File: src/rtl/mx_mov_pkg.sv
// Shared definitions for the MOV transfer sequencer: register codes, FSM states and the index map.
// The exchange states are only reachable when MOV_SWAP_EN is defined.
package mx_mov_pkg;

    localparam int SWAP_STATES = 6;

    localparam logic [3:0] REG_A     = 4'h0;
    localparam logic [3:0] REG_X     = 4'h1;
    localparam logic [3:0] REG_Y     = 4'h2;
    localparam logic [3:0] REG_D     = 4'h3;
    localparam logic [3:0] REG_DAR   = 4'h4;
    localparam logic [3:0] REG_MBR   = 4'h5;
    localparam logic [3:0] REG_INSP  = 4'h6;
    localparam logic [3:0] REG_FLAGS = 4'h7;
    localparam logic [3:0] REG_SA    = 4'h8;
    localparam logic [3:0] REG_SB    = 4'h9;
    localparam logic [3:0] REG_SC    = 4'hA;
    localparam logic [3:0] REG_SD    = 4'hB;
    localparam logic [3:0] REG_R0    = 4'hC;
    localparam logic [3:0] REG_R1    = 4'hD;
    localparam logic [3:0] REG_R2    = 4'hE;
    localparam logic [3:0] REG_R3    = 4'hF;

    typedef enum logic [2:0] {
        ST_IDLE,
        ST_ARB,
        ST_RD,
        ST_LAT,
        ST_WR,
        ST_RD2,
        ST_LAT2,
        ST_WR2
    } state_e;

    // Returns {src, dst} for a 5-bit MOV index.
    function automatic logic [7:0] mov_map(input logic [4:0] idx);
        logic [7:0] entry;
        case (idx)
            5'd0:    entry = {REG_A,     REG_X};
            5'd1:    entry = {REG_X,     REG_A};
            5'd2:    entry = {REG_A,     REG_Y};
            5'd3:    entry = {REG_Y,     REG_A};
            5'd4:    entry = {REG_A,     REG_D};
            5'd5:    entry = {REG_D,     REG_A};
            5'd6:    entry = {REG_A,     REG_FLAGS};
            5'd7:    entry = {REG_FLAGS, REG_A};
            5'd8:    entry = {REG_X,     REG_Y};
            5'd9:    entry = {REG_Y,     REG_X};
            5'd10:   entry = {REG_X,     REG_D};
            5'd11:   entry = {REG_D,     REG_X};
            5'd12:   entry = {REG_Y,     REG_D};
            5'd13:   entry = {REG_D,     REG_Y};
            5'd14:   entry = {REG_A,     REG_INSP};
            5'd15:   entry = {REG_INSP,  REG_A};
            5'd16:   entry = {REG_SA,    REG_A};
            5'd17:   entry = {REG_SB,    REG_X};
            5'd18:   entry = {REG_SC,    REG_Y};
            5'd19:   entry = {REG_SD,    REG_D};
            5'd20:   entry = {REG_A,     REG_SA};
            5'd21:   entry = {REG_X,     REG_SB};
            5'd22:   entry = {REG_Y,     REG_SC};
            5'd23:   entry = {REG_D,     REG_SD};
            5'd24:   entry = {REG_R0,    REG_DAR};
            5'd25:   entry = {REG_R1,    REG_MBR};
            5'd26:   entry = {REG_R2,    REG_INSP};
            5'd27:   entry = {REG_R3,    REG_FLAGS};
            5'd28:   entry = {REG_DAR,   REG_R0};
            5'd29:   entry = {REG_MBR,   REG_R1};
            5'd30:   entry = {REG_INSP,  REG_R2};
            default: entry = {REG_FLAGS, REG_R3};
        endcase
        return entry;
    endfunction

endpackage

File: src/rtl/mov_xfer_map.sv
// Combinational MOV index -> {src, dst} register-code lookup.
module mov_xfer_map
    import mx_mov_pkg::*;
(
    input  logic [4:0] idx,
    output logic [3:0] src,
    output logic [3:0] dst
);

    logic [7:0] entry;

    assign entry = mov_map(idx);
    assign src   = entry[7:4];
    assign dst   = entry[3:0];

endmodule

File: src/rtl/mov_xfer_seq.sv
// MOV register-transfer sequencer: handshake, bus arbitration and read-latch-write on the register file.
// Define MOV_SWAP_EN to add the swap port and the register exchange path.
module mov_xfer_seq
    import mx_mov_pkg::*;
(
    input  logic       clk,
    input  logic       rst,
    input  logic       insr_valid,
    input  logic [7:0] insr,
    output logic       insr_ready,
`ifdef MOV_SWAP_EN
    input  logic       swap,
`endif
    output logic       bus_req,
    input  logic       bus_gnt,
    output logic       rd_en,
    output logic [3:0] rd_sel,
    input  logic [7:0] rd_data,
    output logic       wr_en,
    output logic [3:0] wr_sel,
    output logic [7:0] wr_data,
    output logic       done,
    output logic       err
);

    state_e     state_q, state_d;
    logic [3:0] src_q, src_d;
    logic [3:0] dst_q, dst_d;
    logic [7:0] tmp_q, tmp_d;
    logic       err_q, err_d;
    logic       rst_hold_q, rst_hold_d;
    logic [3:0] map_src, map_dst;
    logic       is_mov;
    logic       accept;
    logic       swap_path;
`ifdef MOV_SWAP_EN
    logic       swap_q, swap_d;
    logic [7:0] tmp2_q, tmp2_d;
`endif

    mov_xfer_map u_map (
        .idx (insr[4:0]),
        .src (map_src),
        .dst (map_dst)
    );

    assign is_mov = (insr[7:5] == 3'b000);
    assign err    = err_q;

    // rst_hold_q keeps insr_ready low for the first cycle after reset is released.
    always_comb begin
        state_d    = state_q;
        src_d      = src_q;
        dst_d      = dst_q;
        tmp_d      = tmp_q;
        err_d      = 1'b0;
        rst_hold_d = 1'b0;
        insr_ready = (state_q == ST_IDLE) && !rst_hold_q;
        accept     = insr_valid && insr_ready;
        bus_req    = 1'b0;
        rd_en      = 1'b0;
        rd_sel     = 4'h0;
        wr_en      = 1'b0;
        wr_sel     = 4'h0;
        wr_data    = 8'h00;
        done       = 1'b0;
`ifdef MOV_SWAP_EN
        swap_d     = swap_q;
        tmp2_d     = tmp2_q;
        swap_path  = swap_q;
`else
        swap_path  = 1'b0;
`endif

        case (state_q)
            ST_IDLE: begin
                if (accept) begin
                    if (is_mov) begin
                        src_d   = map_src;
                        dst_d   = map_dst;
`ifdef MOV_SWAP_EN
                        swap_d  = swap;
`endif
                        state_d = ST_ARB;
                    end else begin
                        err_d = 1'b1;
                    end
                end
            end
            ST_ARB: begin
                bus_req = 1'b1;
                if (bus_gnt) begin
                    state_d = ST_RD;
                end
            end
            ST_RD: begin
                bus_req = 1'b1;
                rd_en   = 1'b1;
                rd_sel  = src_q;
                state_d = swap_path ? ST_RD2 : ST_LAT;
            end
            ST_LAT: begin
                bus_req = 1'b1;
                tmp_d   = rd_data;
                state_d = ST_WR;
            end
            ST_WR: begin
                bus_req = 1'b1;
                wr_en   = 1'b1;
                wr_sel  = dst_q;
                wr_data = tmp_q;
                done    = !swap_path;
                state_d = swap_path ? ST_WR2 : ST_IDLE;
            end
`ifdef MOV_SWAP_EN
            // The destination read overlaps the cycle that latches the source value.
            ST_RD2: begin
                bus_req = 1'b1;
                rd_en   = 1'b1;
                rd_sel  = dst_q;
                tmp_d   = rd_data;
                state_d = ST_LAT2;
            end
            ST_LAT2: begin
                bus_req = 1'b1;
                tmp2_d  = rd_data;
                state_d = ST_WR;
            end
            ST_WR2: begin
                bus_req = 1'b1;
                wr_en   = 1'b1;
                wr_sel  = src_q;
                wr_data = tmp2_q;
                done    = 1'b1;
                state_d = ST_IDLE;
            end
`endif
            default: state_d = ST_IDLE;
        endcase
    end

    always_ff @(posedge clk) begin
        if (rst) begin
            state_q    <= ST_IDLE;
            src_q      <= 4'h0;
            dst_q      <= 4'h0;
            tmp_q      <= 8'h00;
            err_q      <= 1'b0;
            rst_hold_q <= 1'b1;
`ifdef MOV_SWAP_EN
            swap_q     <= 1'b0;
            tmp2_q     <= 8'h00;
`endif
        end else begin
            state_q    <= state_d;
            src_q      <= src_d;
            dst_q      <= dst_d;
            tmp_q      <= tmp_d;
            err_q      <= err_d;
            rst_hold_q <= rst_hold_d;
`ifdef MOV_SWAP_EN
            swap_q     <= swap_d;
            tmp2_q     <= tmp2_d;
`endif
        end
    end

endmodule
File: config.mk
export PLATFORM = ihp-sg13g2
export DESIGN_NAME = mov_xfer_seq
export DESIGN_NICKNAME = d
export VERILOG_FILES = /design/src/rtl/mx_mov_pkg.sv /design/src/rtl/mov_xfer_map.sv /design/src/rtl/mov_xfer_seq.sv
export SDC_FILE = /design/constraint.sdc
export NUM_CORES = 1
export LEC_CHECK = 0
export ABC_CLOCK_PERIOD_IN_PS = 2000
export BUFFER_PORTS_ARGS = -buffer_cell sg13g2_buf_2
export CORE_MARGIN = 17
export CORE_UTILIZATION = 45
export DETAILED_ROUTE_END_ITERATION = 6
export PLACE_DENSITY = 0.78
export SLEW_MARGIN = 10
export SYNTH_ARGS = -nofsm -noshare
export SYNTH_HDL_FRONTEND = slang
export SYNTH_SLANG_ARGS = --single-unit
export TNS_END_PERCENT = 1
File: constraint.sdc
create_clock -name clk -period 2 [get_ports clk]
set_clock_uncertainty 0.2 [all_clocks]
set_input_delay 0 -clock clk [delete_from_list [all_inputs] [get_ports clk]]
set_output_delay 0 -clock clk [all_outputs]
set_load 0.01 [all_outputs]
After elaboration in Yosys (flattened, before gate mapping)
Memories as Yosys holds them, arrays and structs flattened. A register that Yosys moved wholly into a read port is not among the register bits.
Index checks and enable logic that the tools add are counted.
Widths: inputs -> output; s select.
{"block": "classes", "reduce_logical": 9, "n_bitwise": 2, "eq_ne": 7, "n_mux": 12}
{"op": "$pmux 3 s4", "n": 1}
{"op": "$mux 3", "n": 3}
{"op": "$mux 4", "n": 2}
{"op": "$mux 8", "n": 1}
{"op": "$eq 3x2->1 const B", "n": 2}
{"op": "$logic_not 3->1", "n": 2}
{"op": "$ne 2x2->1 const B", "n": 3}
{"op": "$reduce_and 3->1", "n": 2}
{"op": "$mux 1", "n": 5}
{"op": "$reduce_or 4->1", "n": 1}
{"op": "$eq 3x1->1 const B", "n": 1}
{"op": "$eq 3x3->1 const B", "n": 1}
{"op": "$reduce_or 3->1", "n": 1}
{"op": "$logic_and 1x1->1", "n": 2}
{"op": "$not 1->1", "n": 2}
{"op": "$logic_not 1->1", "n": 1}
{"block": "word_totals", "input_bits": 20, "mem_count": 1, "wordCells": 35, "output_inout_bits": 22, "register_bits": 13, "rom_bits": 256}
{"memory": "(name not given)", "words": 32, "word_bits": 8, "rd": 1, "rd_clocked_by_memory_dff": 1, "wr": 0, "line": "mx_mov_pkg.sv:38", "rtl": "case (idx)"}

Depth between registers and ports, before layout
Gate-level depths: netlist (run 1).
{"block": "logic_depth", "ltp_word": 5, "mapped_depth": 7, "ltp_nobuf": 5}

By module
From an unflattened synthesis (run 1), not the netlist that was laid out.
{"block": "hier_totals", "cells_unflattened": 140, "hier_area_um2": 2311.5}
{"module": "mov_xfer_seq", "seq_area_each_um2": 1028.8, "n_inst": 1, "area_each_um2": 1955.9, "cells_each": 105}
{"module": "mov_xfer_map", "seq_area_each_um2": 0.0, "n_inst": 1, "area_each_um2": 355.6, "cells_each": 35}

Least setup slack after synthesis (run 1)
Ideal clock, no wire load.
{"block": "synth_timing", "kind": "register to register", "startpoint": "register state_q[1]", "endpoint": "register dst_q[3]", "path_slack_ns": 0.774, "setup_ns": 0.126, "required_ns": 1.674, "path_buffers": 1, "path_stages_with_launch": 7, "period_less_slack_ns": 1.226, "arrival_time_ns": 0.899, "path_cell_list": "dfrbpq_1 > buf_8 > nor4_2 > nand2_2 > nor4_2 > nand3_1 > a21oi_1"}
{"block": "synth_between", "elab_chain_len": 4}
{"element": "from (decl)", "line": "mov_xfer_seq.sv:26", "rtl": "state_e state_q, state_d;"}
{"element": "from (signal assigned)", "line": "mov_xfer_seq.sv:155", "rtl": "state_q <= state_d;"}
{"element": "$logic_not 3->1", "line": "mov_xfer_seq.sv:58", "rtl": "insr_ready = (state_q == ST_IDLE) && !rst_hold_q;"}
{"element": "$logic_and 1x1->1", "line": "mov_xfer_seq.sv:58"}
{"element": "via insr_ready", "line": "mov_xfer_seq.sv:10", "rtl": "output logic insr_ready,"}
{"element": "$logic_and 1x1->1", "line": "mov_xfer_seq.sv:59", "rtl": "accept = insr_valid && insr_ready;"}
{"element": "$reduce_and 3->1 (no source line)"}
{"element": "to (signal assigned)", "line": "mov_xfer_seq.sv:157", "rtl": "dst_q <= dst_d;"}
{"element": "to (decl)", "line": "mov_xfer_seq.sv:28", "rtl": "logic [3:0] dst_q, dst_d;"}
The timed path passes the listed nets, and every way through them passes these cells.
A chain may end at the register's enable or synchronous reset.

Final worst setup path (run 1)
{"block": "layout_timing", "startpoint": "register state_q[2]", "endpoint": "register src_q[1]"}
{"block": "layout_between", "elab_chain_len": 4}
{"element": "$logic_not 3->1 (*)", "line": "mov_xfer_seq.sv:58, mov_xfer_seq.sv:75"}
{"element": "$logic_and 1x1->1", "line": "mov_xfer_seq.sv:58"}
{"element": "$logic_and 1x1->1", "line": "mov_xfer_seq.sv:59"}
{"element": "$reduce_and 3->1 (no source line) (*)"}
{"element": "to (signal assigned)", "line": "mov_xfer_seq.sv:156", "rtl": "src_q <= src_d;"}
{"element": "to (decl)", "line": "mov_xfer_seq.sv:27", "rtl": "logic [3:0] src_q, src_d;"}
Every way passes the cells marked *; elsewhere a longest branch is shown, timed or not.

==> impl_metrics.ini, run 1 <==
[floorplanning]
die-area_um2 = 10600
std_cell_rows = 17
n_tap_cell = 0
die_h_um = 103
core_um2 = 4410
start_util = 0.485
ioPinCount = 42
die_width_um = 103

[pwr]
cellLeakagePower_nw = 105
p_sw_frac = 0.165
irDropWorstVdd_uv = 2630
seqPwrFrac = 0.717
power.total_uw = 793
power.internal_uw = 662
p_clk_frac = 0.187
combPwrFrac = 0.096
p_per_area_nw_per_um2 = 263
p_sw_uw = 131

[cells_and_area]
nNetsFinal = 253
diodes = 0
fin_area_um2 = 3010
multi_input_area_um2 = 989
fin_util = 0.683
seq_area_um2 = 1030
drive_gt1_frac = 0.209
area_growth_pct = 40.9
nFillCells = 224

[outcome]
status = complete, no violations

[yosys]
ys_seq_elements = 21
netlist_area_um2 = 2140
ys_warn_count = 1
synth-main-ff-cell = dfrbpq_1
post_synth.cell_area_avg_um2 = 14.6
seq_area_frac_synth = 0.481
synth_cells = 146
yosysUniqueCellTypes = 20

[timing]
setup_ws_ns = 0.192
clock.fmax_ghz = 0.553
timing.final.crit_period_ns = 1.81
drv_fanout = 0
maxSlewHeadroom = 0.902
tns_ns = 0
fin_crit_sh = 0.904
final_max_slew_viol_count = 0
final_hold_viol_count = 0
worst_pin_slew_ns = 0.245
rsz0062_at_grt = no
finalSetupViolations = 0

[drt]
ant_nets = 0
num_vias = 1190
drc = 0
dr.first_iter.drc_count = 42
wirelength_mm = 4.78
routed_via_density = 5.09
wl_per_cell_um = 20.4
drt_pre_antenna_iters = 4

[placement]
numPortBuffers = 41
post-place-ws_ns = 0.603
dpl.hpwl_mm = 3.46
dpl-instance-area_um2 = 2620
gp_congestion = 0.508

[clock_tree]
clk_pin_slew_ns = 0.07
clk_latency_ns = 0.19
cts.path.max_buffers = 2
numCtsBuffers = 5
htreeDepth = 2
cts_tree = done
cts_resized = 0
root_buffer = buf_2
clock_sinks = 21

[critical_path]
end_kind = flop
critPathKind = flop to flop
arrival_ns = 1.68
path_max_fanout = 7
cp-start-kind = flop
cp.required_ns = 1.87
reg2reg_slack_ns = 0.19

[global_route]
grt_pass1_vias = 1176
antenna_found_initial = 0
grt_max_degree = 9
grt_usage = 0.0643
overflow = 0
grt_pass1_wl_mm = 7.61

[worst_hold_path]
min_path_type = primary input to flop

[job]
drv_cap = 0
## layout by cell type, fill, tap and decap left out
cell and instances:
a21oi_1 24, and2_1 20, buf_1 9, buf_2 46
dfrbpq_1 21, dlygate4sd3_1 20, inv_1 6, nand2_1 23
nand2_2 1, nand2b_1 1, nand3_1 5, nor2_1 10
nor2b_1 6, nor3_1 10, nor4_2 2, o21ai_1 6
or3_1 1, or4_1 1, tiehi 21, xnor2_1 1
## logic make-up (layout without fill, tap and decap cells)
group                     count (synthesis)  in the layout  share of synthesized area
AOI/OAI and AO/OA                        30             30                      0.127
xor gates and xnor gates                  1              1                    0.00679
buffers and inverters                    13             81                     0.0526
DFF                                      21             21                      0.481
other                                     1             21                    0.00340
and+or+nand+nor                          80             80                      0.329
## final timing paths
kind / from / to / cells past startpoint
worst max-delay path: state_q[2] / src_q[1] / 6
worst min-delay path: insr[7] / dst_q[0] / 5
worst max register to register: state_q[2] / src_q[1] / 6
worst min register to register: dst_q[0] / dst_q[0] / 2
## stage by stage
| step | instances | hold slack (ns) |
|---|---|---|
| after floorplan | 166 | -0.168 |
| after global placement | 206 | -0.0623 |
| after detailed placement | 206 | -0.0619 |
| after CTS | 234 | 0.0255 |
| after global routing | 234 | 0.0275 |
| final | 234 | 0.0382 |
## layer usage
layer / GRT usage / vias to the layer above / wire length [um]
Metal4: 0 / 0 / 66
Metal1: - / 651 / -
Metal2: 0.175 / 515 / 2800
Metal3: 0.0928 / 24 / 1910
Metal5: 0 / - / 0
## layout make-up
class                   count  share of cell area
tie cells                  21              0.0506
inverters                   3             0.00542
clock inverters             3             0.00542
clock buffers               5              0.0151
flip-flops and latches     21               0.342
multi-input cells         111               0.328
repair buffers             70               0.254
## state kept, by name, summed over array words and instances (netlist names)
register and count:
err 1, rst_hold_q 1, src_q 4, state_q 3
dst_q 4, tmp_q 8
## cell usage after synthesis, types with 2 or more instances
cell type  instances  area share
and2_1            20       0.085
nand2_1           23       0.078
nor3_1            10       0.042
inv_1              3      0.0076
dfrbpq_1          21        0.48
o21ai_1            6       0.025
nor2_1            10       0.034
a21oi_1           24        0.10
buf_1              8       0.027
nor2b_1            6       0.025
nor4_2             2       0.020
nand3_1            5       0.021
## critical path: stages (launching register included)
cell and delay (ns):
dfrbpq_1 0.24, nor4_2 0.23, nand3_1 0.28, buf_1 0.18
nor3_1 0.11, dlygate4sd3_1 0.39, nor3_1 0.05
## what timing repair did
action	4_1_cts	5_1_grt
hold endpoints to repair	21	0
hold buffers	20	0
setup buffers	0	0
## power by group through the flow
stage	clock network [mW]	logic, mW	registers, mW
detailed placement	0	0.0530	0.580
global placement	0	0.0504	0.580
finish	0.148	0.0760	0.569
global route	0.174	0.0828	0.567
CTS	0.154	0.0738	0.569
floorplan	0	0.0298	0.580
Note: power is estimated with default switching activity, not from simulation.
==> inputs of run 2 (changes only) <==
--- a/config.mk
+++ b/config.mk
@@ -11,6 +11,7 @@
 export CORE_UTILIZATION = 45
 export DETAILED_ROUTE_END_ITERATION = 6
 export PLACE_DENSITY = 0.78
+export RECOVER_POWER = 100
 export SLEW_MARGIN = 10
 export SYNTH_ARGS = -nofsm -noshare
 export SYNTH_HDL_FRONTEND = slang
==> run 2 against run 1 <==
  * Setup slack better by 0.023 ns
  * Core utilization is 1.2 points lower
  * Sequential share of layout area is 0.63 points higher
  * First-iteration DRC count is 19% lower
  * Clock power hardly changed
  * Fmax is 1.3% higher
  * Register-to-register slack better by 0.02 ns
  * Total power is 0.15% lower
  * Flip-flop and latch count stayed put
  * Highest routed layer unchanged
==> impl_metrics.ini, run 2 (same netlist as run 1, synthesis figures left out) <==
[critical_path]
path_max_fanout = 7
critPathKind = flop to flop
arrival_ns = 1.65
end_kind = flop
cp.required_ns = 1.87
cp-start-kind = flop

[cells_and_area]
nFillCells = 238
fin_util = 0.671
largest_reg_flops = 8
final_cell_mix = 31 x buf_1, 24 x nand2_1, 24 x a21oi_1, 24 x buf_2
drive_gt1_frac = 0.107
mostFrequentLayoutCell = buf_1
final_cells = 234
multi_input_area_um2 = 974
reg_top3 = tmp_q: 8 flops, dst_q: 4 flops, src_q: 4 flops
regMostFlops = tmp_q
nNetsFinal = 253
fin_area_um2 = 2960
seq_area_um2 = 1030
diodes = 0
area_growth_pct = 38.4

[floorplanning]
std_cell_rows = 17
ioPinCount = 42
core_um2 = 4410
die_width_um = 103
die_h_um = 103
n_tap_cell = 0
die-area_um2 = 10600
start_util = 0.485

[outcome]
status = complete, no violations

[job]
drv_cap = 0

[placement]
place_inst = 206
post-place-ws_ns = 0.603
dpl-instance-area_um2 = 2620
numPortBuffers = 41
dpl.hpwl_mm = 3.46
gp_congestion = 0.508

[clock_tree]
cts_tree = done
clk_pin_slew_ns = 0.07
clk_latency_ns = 0.19
postCtsSetupBuffers = 0
htreeDepth = 2
numCtsBuffers = 5
clock_sinks = 21
cts.path.max_buffers = 2
cts_resized = 0
root_buffer = buf_2
postCtsHoldBufs = 20

[timing]
final_hold_viol_count = 0
final_max_slew_viol_count = 0
hold_slack_ns = 0.0307
timing.final.crit_period_ns = 1.78
tns_ns = 0
maxSlewHeadroom = 0.905
worst_pin_slew_ns = 0.238
setup_ws_ns = 0.215
clock.fmax_ghz = 0.560
finalSetupViolations = 0
fin_crit_sh = 0.892
drv_fanout = 0
rsz0062_at_grt = no

[worst_hold_path]
min_path_type = primary input to flop

[pwr]
p_per_area_nw_per_um2 = 268
power.total_uw = 792
cellLeakagePower_nw = 104
irDropWorstVdd_uv = 2870

[drt]
drt_pre_antenna_iters = 4
dr.first_iter.drc_count = 34
wirelength_mm = 4.76
routed_via_density = 5.12
ant_nets = 0
num_vias = 1199
drc = 0
wl_per_cell_um = 20.3

[global_route]
antenna_found_initial = 0
overflow = 0
grt_pass1_wl_mm = 7.61
grt_usage = 0.0643
grt_max_degree = 9
grt_pass1_vias = 1176
==> run 2: cell types whose count changed in the layout (fill, tap and decap cells not counted) <==
| cell | delta |
|---|---|
| buf_1 | +22 |
| nor4_1 | +1 |
| buf_2 | -22 |
| nand2_2 | -1 |
| nor4_2 | -1 |
| nand2_1 | +1 |
==> run 2: critical path: stages, from the launching register on <==
cell and delay (ns):
dfrbpq_1 0.25, nor4_2 0.22, nand3_1 0.27, buf_1 0.18
nor3_1 0.11, dlygate4sd3_1 0.39, nor3_1 0.05
==> run 2: path summary, 6_finish.rpt <==
check	slack [ns]	start	end	cells past startpoint
worst min-delay path	0.03	insr[7]	dst_q[0]	5
worst max register to register	0.22	state_q[2]	src_q[1]	6
worst min register to register	0.10	dst_q[0]	dst_q[0]	2
worst max-delay path	0.22	state_q[2]	src_q[1]	6
==> run 2: cell type report <==
cell class / count / share of cell area
Clock buffer: 5 / 0.0153
Clock inverter: 3 / 0.00552
Inverter: 3 / 0.00552
Multi-Input combinational cell: 111 / 0.329
Sequential cell: 21 / 0.348
Tie cell: 21 / 0.0515
Timing Repair Buffer: 70 / 0.245
==> run 2: per-layer routing <==
metal	track usage	up-vias	routed length (um)	part of all wire
Metal1	-	650	-	-
Metal2	0.175	517	2740	0.57
Metal4	0	0	127	0.027
Metal5	0	-	0	0
Metal3	0.0928	32	1900	0.40
==> run 2: power breakdown <==
part           total (mW)  switching [mW]  internal (mW)
clock network       0.149          0.0940         0.0546
registers           0.569         0.00154          0.567
logic              0.0743          0.0350         0.0392
total               0.792           0.131          0.661
==> inputs of run 3 (changes only) <==
--- a/config.mk
+++ b/config.mk
@@ -10,10 +10,11 @@
 export CORE_MARGIN = 17
 export CORE_UTILIZATION = 45
 export DETAILED_ROUTE_END_ITERATION = 6
+export MAX_ROUTING_LAYER = Metal4
 export PLACE_DENSITY = 0.78
 export RECOVER_POWER = 100
 export SLEW_MARGIN = 10
 export SYNTH_ARGS = -nofsm -noshare
 export SYNTH_HDL_FRONTEND = slang
 export SYNTH_SLANG_ARGS = --single-unit
-export TNS_END_PERCENT = 1
+export TNS_END_PERCENT = 20
==> run 3 against run 2 <==
  * Final cell count did not move
  * Total power rose by 0.25%
  * Combinational power barely moved
  * Critical endpoint unchanged
  * Clock power barely moved
==> impl_metrics.ini, run 3 (same netlist as run 1, synthesis figures left out) <==
[outcome]
status = complete, no violations

[cells_and_area]
nNetsFinal = 253
final_cell_mix = 31 x buf_1, 24 x nand2_1, 24 x a21oi_1, 24 x buf_2
drive_gt1_frac = 0.107
reg_top3 = tmp_q: 8 flops, dst_q: 4 flops, src_q: 4 flops
area_growth_pct = 38.4
largest_reg_flops = 8
diodes = 0
final_cells = 234
fin_util = 0.671
mostFrequentLayoutCell = buf_1
regMostFlops = tmp_q

[critical_path]
path_cells = nor4_2 -> nand3_1 -> buf_1 -> nor3_1 -> dlygate4sd3_1 -> nor3_1
worstReg2RegEnd = src_q[1]
critPathKind = flop to flop
end_kind = flop
crit_path_start = state_q[2]
worst_path_max_delay_cell = dlygate4sd3_1
crit_path_frequent_cell = nor3_1
arrival_ns = 1.65
cp.buffers_inverters = 2
worst-r2r-cell-count = 6
cp-start-kind = flop
cpLargestDelayFamily = simple AND/OR/NAND/NOR gates
reg2reg_slack_ns = 0.22
path_max_fanout = 7
reg2reg_from = state_q[2]
cp.required_ns = 1.87
cp_slowest_stage_delay_ns = 0.39

[placement]
numPortBuffers = 41
gp_congestion = 0.631
dpl.hpwl_mm = 3.46
post-place-ws_ns = 0.603
place_inst = 206

[drt]
metal2_length_mm = 2.71
ant_nets = 0
dr.first_iter.drc_count = 56
drt_pre_antenna_iters = 4
wirelength_mm = 4.77
wl_metal4_um = 152
wl_per_cell_um = 20.4
drc = 0
num_vias = 1219
dr_wl_metal3_mm = 1.90
routed_via_density = 5.21

[pwr]
irDropWorstVdd_uv = 2890
p_per_area_nw_per_um2 = 268
cellLeakagePower_nw = 104

[worst_hold_path]
min_from = insr[7]
worstHoldEndpoint = dst_q[0]
min_path_type = primary input to flop
hold_depth = 5

[timing]
maxSlewHeadroom = 0.904
finalSetupViolations = 0
setup_ws_ns = 0.219
rsz0062_at_grt = no
fin_crit_sh = 0.890
worst_pin_slew_ns = 0.240
final_hold_viol_count = 0
final_max_slew_viol_count = 0
tns_ns = 0
timing.final.crit_period_ns = 1.78
drv_fanout = 0
clock.fmax_ghz = 0.562

[global_route]
grt_usage = 0.0897
grt_max_degree = 9
grt_pass1_vias = 1185
overflow = 0
antenna_found_initial = 0
grt_pass1_wl_mm = 7.64

[clock_tree]
postCtsSetupBuffers = 0
clock_sinks = 21
root_buffer = buf_2
cts_tree = done
htreeDepth = 2
cts.path.max_buffers = 2
clk_pin_slew_ns = 0.07
numCtsBuffers = 5
clk_latency_ns = 0.20

[floorplanning]
die_h_um = 103
core_um2 = 4410
ioPinCount = 42
std_cell_rows = 17
die_width_um = 103
n_tap_cell = 0
start_util = 0.485
die-area_um2 = 10600

[job]
drv_cap = 0
## run 3: how the worst max path moves through the flow
stage / end / slack [ns] / depth (start not counted)
floorplan: dst_q[3] / 0.77 / 6
global placement: dst_q[2] / 0.63 / 6
detailed placement: src_q[1] / 0.60 / 5
CTS: src_q[1] / 0.22 / 6
global route: src_q[1] / 0.1 / 6
finish: src_q[1] / 0.22 / 6
## run 3: area by class of cell
class	instances	area, um^2
flip-flops and latches	21	1030
tie cells	21	152
fillers	238	1450
clock inverters	3	16.3
inverters	3	16.3
clock buffers	5	45.4
repair buffers	70	724
multi-input cells	111	974
## run 3: stage by stage
stage / cell area (um^2) / hold WS (ns) / power (mW)
4_1_cts: 3010 / 0.0255 / 0.797
5_1_grt: 2960 / 0.0204 / 0.822
6_report: 2960 / 0.0304 / 0.794
2_1_floorplan: 2280 / -0.168 / 0.610
3_3_place_gp: 2620 / -0.0623 / 0.630
3_5_place_dp: 2620 / -0.0619 / 0.633
## run 3: where the power goes
group	switching [mW]	total (mW)	internal, mW
Combinational	0.0351	0.0743	0.0392
Sequential	0.00153	0.569	0.567
Clock	0.0961	0.151	0.0547
## run 3: timing repair
action	CTS	global route
hold buffers	20	0
resized for setup	0	0
endpoints found under the hold margin	21	0
## run 3: tightest hold or removal path, stage by stage
cell and delay [ns]:
buf_2 0.06, nor3_1 0.05, nand3_1 0.12, nand2_1 0.08
a21oi_1 0.06
## run 3: metal layers
layer / vias to the layer above / part of all wire / global-route usage
Metal3: 36 / 0.40 / 0.0928
Metal1: 651 / - / -
Metal4: 0 / 0.032 / 0
Metal2: 532 / 0.57 / 0.175
Metal5: - / 0 / -
